$ cat config.mk
export PLATFORM = ihp-sg13g2
export DESIGN_NAME = menu_key_sequence_decoder
export DESIGN_NICKNAME = d
export VERILOG_FILES = /design/src/rtl/menu_key_sequence_decoder.sv
export SDC_FILE = /design/constraint.sdc
export NUM_CORES = 1
export LEC_CHECK = 0
export BUFFER_PORTS_ARGS = -buffer_cell sg13g2_buf_2
export CAP_MARGIN = 10
export CORE_AREA = 22 22 85 88
export CTS_CLUSTER_DIAMETER = 80
export DETAILED_ROUTE_END_ITERATION = 12
export DIE_AREA = 0 0 107 110
export GPL_ROUTABILITY_DRIVEN = 0
export PLACE_DENSITY = 0.74
export SLEW_MARGIN = 20
export SYNTH_ARGS = -nofsm -noshare
export SYNTH_HDL_FRONTEND = slang
export SYNTH_SLANG_ARGS = --single-unit
$ cat constraint.sdc
create_clock -name clk -period 1.17 [get_ports clk]
set_input_delay 0.117 -clock clk [delete_from_list [all_inputs] [get_ports clk]]
set_output_delay 0.117 -clock clk [all_outputs]
set_load 0.02 [all_outputs]
$ cat src/rtl/menu_key_sequence_decoder.sv
// Menu-then-key sequence decoder for the hood front panel.
// A menu-button rising edge arms the decoder, but only while the mode FSM is in
// ARM_MODE. The first function key seen after menu is released becomes a held
// request with a valid/ack handshake. An idle armed window expires after
// TIMEOUT_CYCLES. Leaving ARM_MODE aborts everything.
// All outputs are registered, so no input reaches an output combinationally.
module menu_key_sequence_decoder #(
  parameter int                NUM_KEYS       = 4,
  parameter int                MODE_W         = 3,
  parameter logic [MODE_W-1:0] ARM_MODE       = MODE_W'(0),
  parameter int                TIMEOUT_CYCLES = 1000,
  localparam int               IDX_W          = (NUM_KEYS > 1) ? $clog2(NUM_KEYS) : 1
) (
  input  logic                clk,
  input  logic                rstn,
  input  logic [MODE_W-1:0]   current_mode,
  input  logic                menu_signal,
  input  logic [NUM_KEYS-1:0] key_in,
  input  logic                req_ack,
  output logic                req_valid,
  output logic [NUM_KEYS-1:0] req_onehot,
  output logic [IDX_W-1:0]    req_index,
  output logic                armed,
  output logic                timeout_pulse
);

  // A zero timeout disables expiry entirely. The timer then keeps a 1-bit stub.
  localparam bit TIMEOUT_EN = (TIMEOUT_CYCLES > 0);
  localparam int TIMER_W    = TIMEOUT_EN ? $clog2(TIMEOUT_CYCLES + 1) : 1;
  // The armed window counts RELOAD down to 0 inclusive.
  // That gives exactly TIMEOUT_CYCLES armed cycles.
  localparam logic [TIMER_W-1:0] RELOAD =
    TIMEOUT_EN ? TIMER_W'(TIMEOUT_CYCLES - 1) : TIMER_W'(0);

  typedef enum logic [1:0] {
    ST_IDLE  = 2'd0,
    ST_ARMED = 2'd1,
    ST_REQ   = 2'd2
  } state_t;

  state_t               state_r;
  state_t               state_nxt_s;
  logic [TIMER_W-1:0]   timer_r;
  logic [TIMER_W-1:0]   timer_nxt_s;
  logic                 menu_d_r;
  logic                 menu_rise_s;
  logic                 mode_ok_s;
  logic                 timeout_nxt_s;
  logic [NUM_KEYS-1:0]  onehot_cap_s;
  logic [IDX_W-1:0]     index_cap_s;
  logic                 req_valid_r;
  logic [NUM_KEYS-1:0]  req_onehot_r;
  logic [IDX_W-1:0]     req_index_r;
  logic                 armed_r;
  logic                 timeout_pulse_r;

  // Isolate the lowest set key: bit0 has the highest priority.
  function automatic logic [NUM_KEYS-1:0] lowest_onehot(input logic [NUM_KEYS-1:0] keys);
    return keys & (~keys + NUM_KEYS'(1));
  endfunction

  // Binary index of the lowest set key. Scanning downward lets the lowest index win.
  function automatic logic [IDX_W-1:0] lowest_index(input logic [NUM_KEYS-1:0] keys);
    logic [IDX_W-1:0] idx;
    idx = IDX_W'(0);
    for (int i = NUM_KEYS - 1; i >= 0; i--) begin
      if (keys[i]) begin
        idx = IDX_W'(i);
      end else begin
        idx = idx;
      end
    end
    return idx;
  endfunction

  assign menu_rise_s = menu_signal & ~menu_d_r;
  assign mode_ok_s   = (current_mode == ARM_MODE);

  // Next-state, timer and capture logic. A mode exit aborts ahead of every other event.
  always_comb begin
    state_nxt_s   = state_r;
    timer_nxt_s   = timer_r;
    onehot_cap_s  = req_onehot_r;
    index_cap_s   = req_index_r;
    timeout_nxt_s = 1'b0;
    case (state_r)
      ST_IDLE: begin
        if (mode_ok_s && menu_rise_s) begin
          state_nxt_s = ST_ARMED;
          timer_nxt_s = RELOAD;
        end else begin
          state_nxt_s = ST_IDLE;
        end
      end
      ST_ARMED: begin
        if (!mode_ok_s) begin
          state_nxt_s = ST_IDLE;
        end else if (menu_rise_s) begin
          timer_nxt_s = RELOAD;
        end else if (menu_signal) begin
          // Menu still held: freeze the window and ignore keys until release.
          timer_nxt_s = timer_r;
        end else if (|key_in) begin
          state_nxt_s  = ST_REQ;
          onehot_cap_s = lowest_onehot(key_in);
          index_cap_s  = lowest_index(key_in);
        end else if (TIMEOUT_EN && (timer_r == TIMER_W'(0))) begin
          state_nxt_s   = ST_IDLE;
          timeout_nxt_s = 1'b1;
        end else if (TIMEOUT_EN) begin
          // This branch is only reached with timer_r nonzero, so no underflow.
          timer_nxt_s = timer_r - TIMER_W'(1);
        end else begin
          timer_nxt_s = timer_r;
        end
      end
      ST_REQ: begin
        if (!mode_ok_s) begin
          state_nxt_s = ST_IDLE;
        end else if (req_ack) begin
          state_nxt_s = ST_IDLE;
        end else begin
          state_nxt_s = ST_REQ;
        end
      end
      default: begin
        state_nxt_s = ST_IDLE;
      end
    endcase
  end

  // State, timer and menu-history registers.
  always_ff @(posedge clk or negedge rstn) begin
    if (!rstn) begin
      state_r  <= ST_IDLE;
      timer_r  <= TIMER_W'(0);
      menu_d_r <= 1'b0;
    end else begin
      state_r  <= state_nxt_s;
      timer_r  <= timer_nxt_s;
      menu_d_r <= menu_signal;
    end
  end

  // Output registers. Each output is decoded from the next state so it lines up with state_r.
  always_ff @(posedge clk or negedge rstn) begin
    if (!rstn) begin
      req_valid_r     <= 1'b0;
      req_onehot_r    <= NUM_KEYS'(0);
      req_index_r     <= IDX_W'(0);
      armed_r         <= 1'b0;
      timeout_pulse_r <= 1'b0;
    end else begin
      req_valid_r     <= (state_nxt_s == ST_REQ);
      req_onehot_r    <= (state_nxt_s == ST_REQ) ? onehot_cap_s : NUM_KEYS'(0);
      req_index_r     <= (state_nxt_s == ST_REQ) ? index_cap_s : IDX_W'(0);
      armed_r         <= (state_nxt_s == ST_ARMED);
      timeout_pulse_r <= timeout_nxt_s;
    end
  end

  assign req_valid     = req_valid_r;
  assign req_onehot    = req_onehot_r;
  assign req_index     = req_index_r;
  assign armed         = armed_r;
  assign timeout_pulse = timeout_pulse_r;

endmodule

==> impl_results.md, run 1 <==
* Status: finished clean
* Rows at 17
* HP Start: menu_signal
* Relative slew margins at 0.8654
* Count of cell types in the netlist at 26
* TritonRoute pass-1 iters at 4
* Most frequent cells in the layout: buf_2, dfrbpq_1, o21ai_1, buf_1, inv_1
* Worst Hold End: menu_d_r$_DFF_PN0_
* Worst-path fanout max at 4
* Worst setup EP type: flip-flop
* Post-cts resize count at 0
* R2R depth at 5
* Layout area overhead at 15.44%
* Synthesis-stage register bit count at 20
* Most Frequent Cell on Critical Path: o21ai_1
* ANT cells at 0
* Net count after synthesis at ~120
* Routed len/inst at approximately 24 µm
* Pins over their slew limit at 0
* Worst hold path type: input pin to flip-flop
* CP Data Arrival Time at approximately 1.2 ns
* CTS root buffer: buf_2
* Mapped Area at between 0.0015 and 0.002 mm²
* Die area at between 0.01 and 0.015 mm²
* Cell Chain, Critical Path: nor4_2 > nand4_1 > or4_1 > o21ai_1 > o21ai_1
* Dpl cells at around 140
* Post-route insts no fill at approximately 150
* Antenna viol nets, final at 0
* Worst slew pin tran at 0.3376 ns
* Share of post-route cells with drive strength above 1 at 0.2148
* Gr ovfl total at 0
* Total GRT Usage at 0.04475
* # port buffers at 19
* Post-route clock skew at roughly 0.0035 ns
* Minimum clock period at approximately 1.1 ns
* Final hold violations at 0
* Reg2reg end: timer_r[9]$_DFFE_PN0P_
* Pwr Total at approximately 1.3 mW
* CP startpoint kind: flip-flop
* Number of global-route vias before repair at between 900 and 1,000
* Worst-path clk slew at around 0.060 ns
* Metal3 usage at 0.07866
* Critical path class: flip-flop to flip-flop
* GRT busiest layer: Metal2
* Starting Density at 0.4710
* Grt Metal4 use at 0
* Max-fanout violation count at 0
* Clk buf depth at 2
* Htree depth at 2
* Final worst setup slack at about 0.056 ns
* Setup slack at placement at 0.03848 ns
* Core footprint at between 0.004 and 0.005 mm²
* Number of CTS-inserted buffers at 5
* Tapcells at 0
* Clk Latency, worst-skew pair at about 0.19 ns
* WP buf/inv at 0
* Peak VDD IR at approximately 4.7 mV
* Syn avg cell area at between 15 and 20 µm²
* Cells after synthesis at 113
* CTS tree: done
* Vias at around 960
* Iter 0 DRT Violations at between 70 and 80
* Post-DP HPWL at 2856 µm
* Reg2Reg Launch Point: timer_r[3]$_DFFE_PN0P_
* Vias/cell at approximately 6.4
* Required time of the critical path at between 1 and 1.5 ns
* Fill cells at between 200 and 250
* First-pass GRT wire length at around 5600 µm
* Initial antenna violation count at 0
* YS warnings at 1
* Maximum clock frequency at about 900 MHz
* PD cells at about 610 mW/mm²
* Pin count of the biggest net entering global routing at 9
* Commonest non-fill, non-tap cell in the layout: buf_2
* Die Wd at ~110 µm
* Drt drc at 0
* Setup-failing EPs final at 0
* WHS Path Cells at 1
* Reg2Reg Setup Slack at 0.06 ns
* # Max-Cap Violations at 0
* Period utilisation layout at 0.9518
* Die Ht at between 100 and 150 µm
* Sequential fraction of the synthesis area at 0.5149
* Static leakage at between 100 and 150 nW
* I/O pin cnt at 20
* Max stage delay on crit path at about 0.24 ns
* Drt total wl at 3565 µm
* Setup TNS at 0 ns
* Worst path slowest cell: nor4_2
* Total clock sinks at 20
* Family with the most delay on the worst path: simple AND/OR/NAND/NOR gates
* Metal2 Use GR at 0.1025
* Fin nets at between 150 and 200
[final cells by class]
cell class | instances | area, µm² | share of cell area
multi-input combinational | 78 | 823.7 | 0.3749
timing repair buffer | 34 | 281.2 | 0.1280
sequential | 20 | 979.8 | 0.4459
clock buffer | 5 | 45.36 | 0.02064
inverter | 12 | 67.13 | 0.03055
[flip-flops by register name, summed over array words and instances, names as in the netlist]
| signal | count |
|---|---|
| req_onehot | 4 |
| req_index | 2 |
| req_valid | 1 |
| timer_r | 10 |
| state_r | 1 |
| timeout_pulse | 1 |
| menu_d_r | 1 |
[power breakdown]
group / switching [mW] / internal [mW]
Sequential: 0.0346 / 0.965
Clock: 0.136 / 0.0848
Combinational: 0.0600 / 0.0538
[synthesized netlist by cell type (all sizes together)]
| cell type | n | area (µm²) |
|---|---|---|
| dfrbpq | 20 | 979.8 |
| o21ai | 16 | 145.2 |
| inv | 12 | 67.13 |
| a22oi | 8 | 86.79 |
| nor3 | 8 | 79.83 |
| nor4 | 7 | 108.9 |
| nor2 | 6 | 43.55 |
| nor2b | 5 | 45.36 |
| or2 | 5 | 48.99 |
| a21o | 4 | 50.80 |
| a21oi | 3 | 27.22 |
| buf | 3 | 32.66 |
| nand2b | 3 | 27.22 |
| nand3b | 3 | 38.10 |
| and2 | 2 | 18.14 |
| nand3 | 2 | 18.14 |
| or3 | 2 | 25.40 |
| a221oi | 1 | 14.52 |
| mux2 | 1 | 19.96 |
| nand4 | 1 | 10.89 |
| or4 | 1 | 14.52 |
[cells by family after synthesis]
kind of cell	count (synthesis)	share of synthesized area
flip-flops	20	0.5149
buffers and inverters	15	0.05244
AND/OR/NAND/NOR	45	0.2517
multiplexers	1	0.01049
AO/OA/AOI/OAI	32	0.1705
[per-layer routing]
layer / part of all wire / up-vias / wire length, µm
Metal4: 0.042 / 0 / 149
Metal1: - / 495 / -
Metal5: 0 / - / 0
Metal3: 0.48 / 27 / 1714
Metal2: 0.48 / 437 / 1701
[how the worst max path moves through the flow]
stage               cells past startpoint                      to                    from  slack [ns]
floorplan                               6  timer_r[9]$_DFFE_PN0P_    state_r[0]$_DFF_PN0_        0.12
global placement                        5  timer_r[8]$_DFFE_PN0P_  timer_r[2]$_DFFE_PN0P_        0.07
detailed placement                      5  timer_r[9]$_DFFE_PN0P_  timer_r[2]$_DFFE_PN0P_        0.04
CTS                                     5  timer_r[8]$_DFFE_PN0P_  timer_r[2]$_DFFE_PN0P_        0.02
global route                            5  timer_r[3]$_DFFE_PN0P_  timer_r[8]$_DFFE_PN0P_       -0.02
finish                                  5  timer_r[9]$_DFFE_PN0P_  timer_r[3]$_DFFE_PN0P_        0.06
[what timing repair did]
item / 4_1_cts / 5_1_grt
endpoints found under the setup margin: 0 / 5
hold buffers: 0 / 0
setup buffers: 0 / 2
[metrics by stage]
step / util / hold slack, ns / area (µm²)
6_report: 0.5438 / 0.04063 / 2197
5_1_grt: 0.5438 / 0.01955 / 2197
4_1_cts: 0.5402 / 0.03685 / 2183
3_5_place_dp: 0.5290 / 0.2433 / 2137
3_3_place_gp: 0.5290 / 0.2438 / 2137
2_1_floorplan: - / 0.1492 / 1903
No activity file was read; power rests on OpenSTA's default activity.
==> inputs of run 2 (changes only) <==
--- a/config.mk
+++ b/config.mk
@@ -5,14 +5,18 @@
 export SDC_FILE = /design/constraint.sdc
 export NUM_CORES = 1
 export LEC_CHECK = 0
+export ABC_AREA = 1
 export BUFFER_PORTS_ARGS = -buffer_cell sg13g2_buf_2
 export CAP_MARGIN = 10
-export CORE_AREA = 22 22 85 88
+export CELL_PAD_IN_SITES_DETAIL_PLACEMENT = 0
+export CELL_PAD_IN_SITES_GLOBAL_PLACEMENT = 1
+export CORE_MARGIN = 22
+export CORE_UTILIZATION = 42
+export CTS_BUF_LIST = sg13g2_buf_4 sg13g2_buf_8 sg13g2_buf_16
 export CTS_CLUSTER_DIAMETER = 80
 export DETAILED_ROUTE_END_ITERATION = 12
-export DIE_AREA = 0 0 107 110
 export GPL_ROUTABILITY_DRIVEN = 0
-export PLACE_DENSITY = 0.74
+export PLACE_DENSITY = 0.81
 export SLEW_MARGIN = 20
 export SYNTH_ARGS = -nofsm -noshare
 export SYNTH_HDL_FRONTEND = slang
==> run 2 against run 1 <==
Net effect:
- setup slack worse by 0.038 ns
- non-clock buffer count up 8
- register-to-register slack worse by 0.04 ns
- die area grew 6.1%
- routed wire length is 4.9% higher
- largest cell class unchanged
- sequential share of layout area shrank 3.8 points
==> impl_results.md, run 2 <==
* Core footprint at 0.004318 mm² (+6.9%)
* Util after Layout at 0.5588 (+0.01504)
* Number of CTS-inserted buffers at 5 (unchanged)
* Max-fanout violation count at 0 (unchanged)
* R2R depth at 9 (+4)
* Die Wd at 111.7 µm (+4.4%)
* Worst-path fanout max at 8 (+4)
* Tapcells at 0 (unchanged)
* Status: finished clean
* Clk Latency, worst-skew pair at 0.19 ns (about the same)
* Routed len/inst at 20.33 µm (-15%)
* Final hold violations at 0 (unchanged)
* # Max-Cap Violations at 0 (unchanged)
* Commonest non-fill, non-tap cell in the layout: nand2_1
* Worst setup startpoint: timer_r[0]$_DFFE_PN0P_
* Dpl cells at 169 (+19%)
* Number of global-route vias before repair at 1,009 (+5.4%)
* Hold slack at 0.04917 ns (+0.008544 ns)
* Period utilisation layout at 0.9841 (+0.03229)
* Vias/cell at 5.457 (-15%)
* Number of flip-flops in the largest register at 10 (unchanged)
* Peak VDD IR at 8.489 mV (+81%)
* Setup slack at placement at 0.005693 ns (-0.03279 ns)
* Top cells by area, synth: dfrbpq_1, nand2_1, nand3_1, inv_1, o21ai_1
* Antenna viol nets, final at 0 (unchanged)
* Reg2reg end: timer_r[5]$_DFFE_PN0P_
* Total clock sinks at 20 (unchanged)
* CP startpoint kind: flip-flop
* ANT cells at 0 (unchanged)
* CTS tree: done
* Pins over their slew limit at 0 (unchanged)
* Most frequent cells in the layout: nand2_1, inv_1, buf_2, buf_1
* WHS Path Cells at 1 (unchanged)
* Mapped Area at 0.001927 mm² (+1.2%)
* Post-DP HPWL at 2805 µm (-1.8%)
* Count of cell types in the netlist at 20 (-23%)
* Sequential fraction of the synthesis area at 0.5085 (-0.006383)
* CP Data Arrival Time at 1.23 ns (+0.04 ns)
* DR WL Metal3 at 1594 µm (-7.0%)
* Setup-failing EPs final at 0 (unchanged)
* Layout area overhead at 25.24%
* Worst slew pin tran at 0.2396 ns (-0.09803 ns)
* Die area at 0.01248 mm² (+6.1%)
* PD cells at 653.9 mW/mm² (+7.7%)
* Worst-path clk slew at 0.04 ns (-0.02 ns)
* Static leakage at 127.8 nW (+3.0%)
* Commonest cells in the netlist: nand2_1, inv_1, dfrbpq_1, nand3_1, o21ai_1
* YS warnings at 1 (unchanged)
* Worst hold path type: input pin to flip-flop
* CTS root buffer: buf_4
* Most common cell in the netlist: nand2_1
* I/O pin cnt at 20 (unchanged)
* Share of post-route cells with drive strength above 1 at 0.2826 (+0.06784)
* Minimum clock period at 1.151 ns (+0.03778 ns)
* CP Capture Point: timer_r[5]$_DFFE_PN0P_
* Reg2Reg Launch Point: timer_r[0]$_DFFE_PN0P_
* Final worst setup slack at 0.01857 ns (-0.03778 ns)
* Drt drc at 0 (unchanged)
* Vias at 1,004 (+4.7%)
* Clk buf depth at 2 (unchanged)
* Rows at 17 (unchanged)
* Primary FF master, synth: dfrbpq_1
* Top Metal Used: Metal4
* Yosys top cell area share at 0.5085 (-0.006383)
* Post-route clock skew at 0.001471 ns (-0.002028 ns)
* Synthesis-stage register bit count at 20 (unchanged)
* Required time of the critical path at 1.25 ns (about the same)
* Iter 0 DRT Violations at 62 (-19%)
* WL Metal4 at 56 µm (-62%)
* Drt total wl at 3740 µm (+4.9%)
* Net count after synthesis at 148 (+19%)
* Initial antenna violation count at 0 (unchanged)
* TritonRoute pass-1 iters at 4 (unchanged)
* Cells after synthesis at 137 (+21%)
* Htree depth at 2 (unchanged)
* Area leader, netlist: dfrbpq_1
* Pwr Total at 1.578 mW (+18%)
* Total GRT Usage at 0.04398 (-0.0007690)
* Critical path class: flip-flop to flip-flop
* Post-route insts no fill at 184 (+23%)
* RSZ-0062 raised after global routing: true
* Reg2Reg Setup Slack at 0.02 ns (-0.04 ns)
* Relative slew margins at 0.9045 (+0.03910)
* Fin nets at 194 (+20%)
* Worst setup EP type: flip-flop
* Syn avg cell area at 14.06 µm² (-16%)
* Most flop-heavy register: timer_r
* # port buffers at 19 (unchanged)
* First-pass GRT wire length at 5925 µm (+6.2%)
* Maximum clock frequency at 868.5 MHz (-3.3%)
* Starting Density at 0.4462 (-0.02482)
* Gr ovfl total at 0 (unchanged)
* Die Ht at 111.7 µm (+1.6%)
* Pin count of the biggest net entering global routing at 9 (unchanged)
* Metal2 WL at 2088 µm (+23%)
-- run 2: cell count changes after synthesis, sizes merged, moves of 4 or more --
cell / before / now
nand2: 0 / 45
nand3: 2 / 18
inv: 12 / 22
o21ai: 16 / 7
a22oi: 8 / 0
nor3: 8 / 3
or2: 5 / 0
a21o: 4 / 0
nor2b: 5 / 1
nor4: 7 / 3
-- run 2: where the power goes --
group | internal [mW] | switching [mW]
combinational | 0.0840 | 0.115
sequential | 1.02 | 0.0404
clock | 0.165 | 0.155
total | 1.27 | 0.310
-- run 2: cell type report --
type,instances,area (µm²)
multi-input combinational,92,858.2
inverter,22,121.6
fill,256,1905
clock buffer,5,72.58
timing repair buffer,42,359.3
clock inverter,3,16.33
sequential,20,985.2
-- run 2: timing repair --
action / CTS / global route
endpoints found under the setup margin: 6 / 13
pin swaps: 2 / 2
hold endpoints to repair: 0 / 0
hold buffers: 0 / 0
resized for setup: 0 / 20
setup buffers: 5 / 4
-- run 2: layer usage --
metal	global-route usage	vias to the layer above
Metal5	0	-
Metal4	0	0
Metal3	0.06946	14
Metal2	0.1119	436
Metal1	-	554
-- run 2: worst max-delay path: stages (launching register included) --
cell      delay (ns)
dfrbpq_2        0.19
nor2_2          0.06
nand4_1         0.14
nor3_2          0.10
nand4_1         0.15
nand2_1         0.08
nand2_2         0.07
buf_2           0.13
nand3_1         0.07
nand2_2         0.05
-- run 2: worst min-delay path by stage --
stage / end / start
floorplan: menu_d_r$_DFF_PN0_ / menu_signal
global placement: menu_d_r$_DFF_PN0_ / menu_signal
detailed placement: menu_d_r$_DFF_PN0_ / menu_signal
CTS: menu_d_r$_DFF_PN0_ / menu_signal
global route: menu_d_r$_DFF_PN0_ / menu_signal
finish: menu_d_r$_DFF_PN0_ / menu_signal
-- run 2: per-stage QoR --
stage	setup TNS [ns]	cell area, µm²
2_1_floorplan	-0.008510	1938
3_3_place_gp	0	2199
3_5_place_dp	0	2199
4_1_cts	0	2324
5_1_grt	-0.8354	2413
6_report	0	2413
-- run 2: cell families (layout without fill, tap and decap cells) --
family,after synthesis,count (layout),synth area share
AO/OA/AOI/OAI,10,10,0.04708
buffers and inverters,25,72,0.08192
AND/OR/NAND/NOR,82,82,0.3625
flip-flops,20,20,0.5085
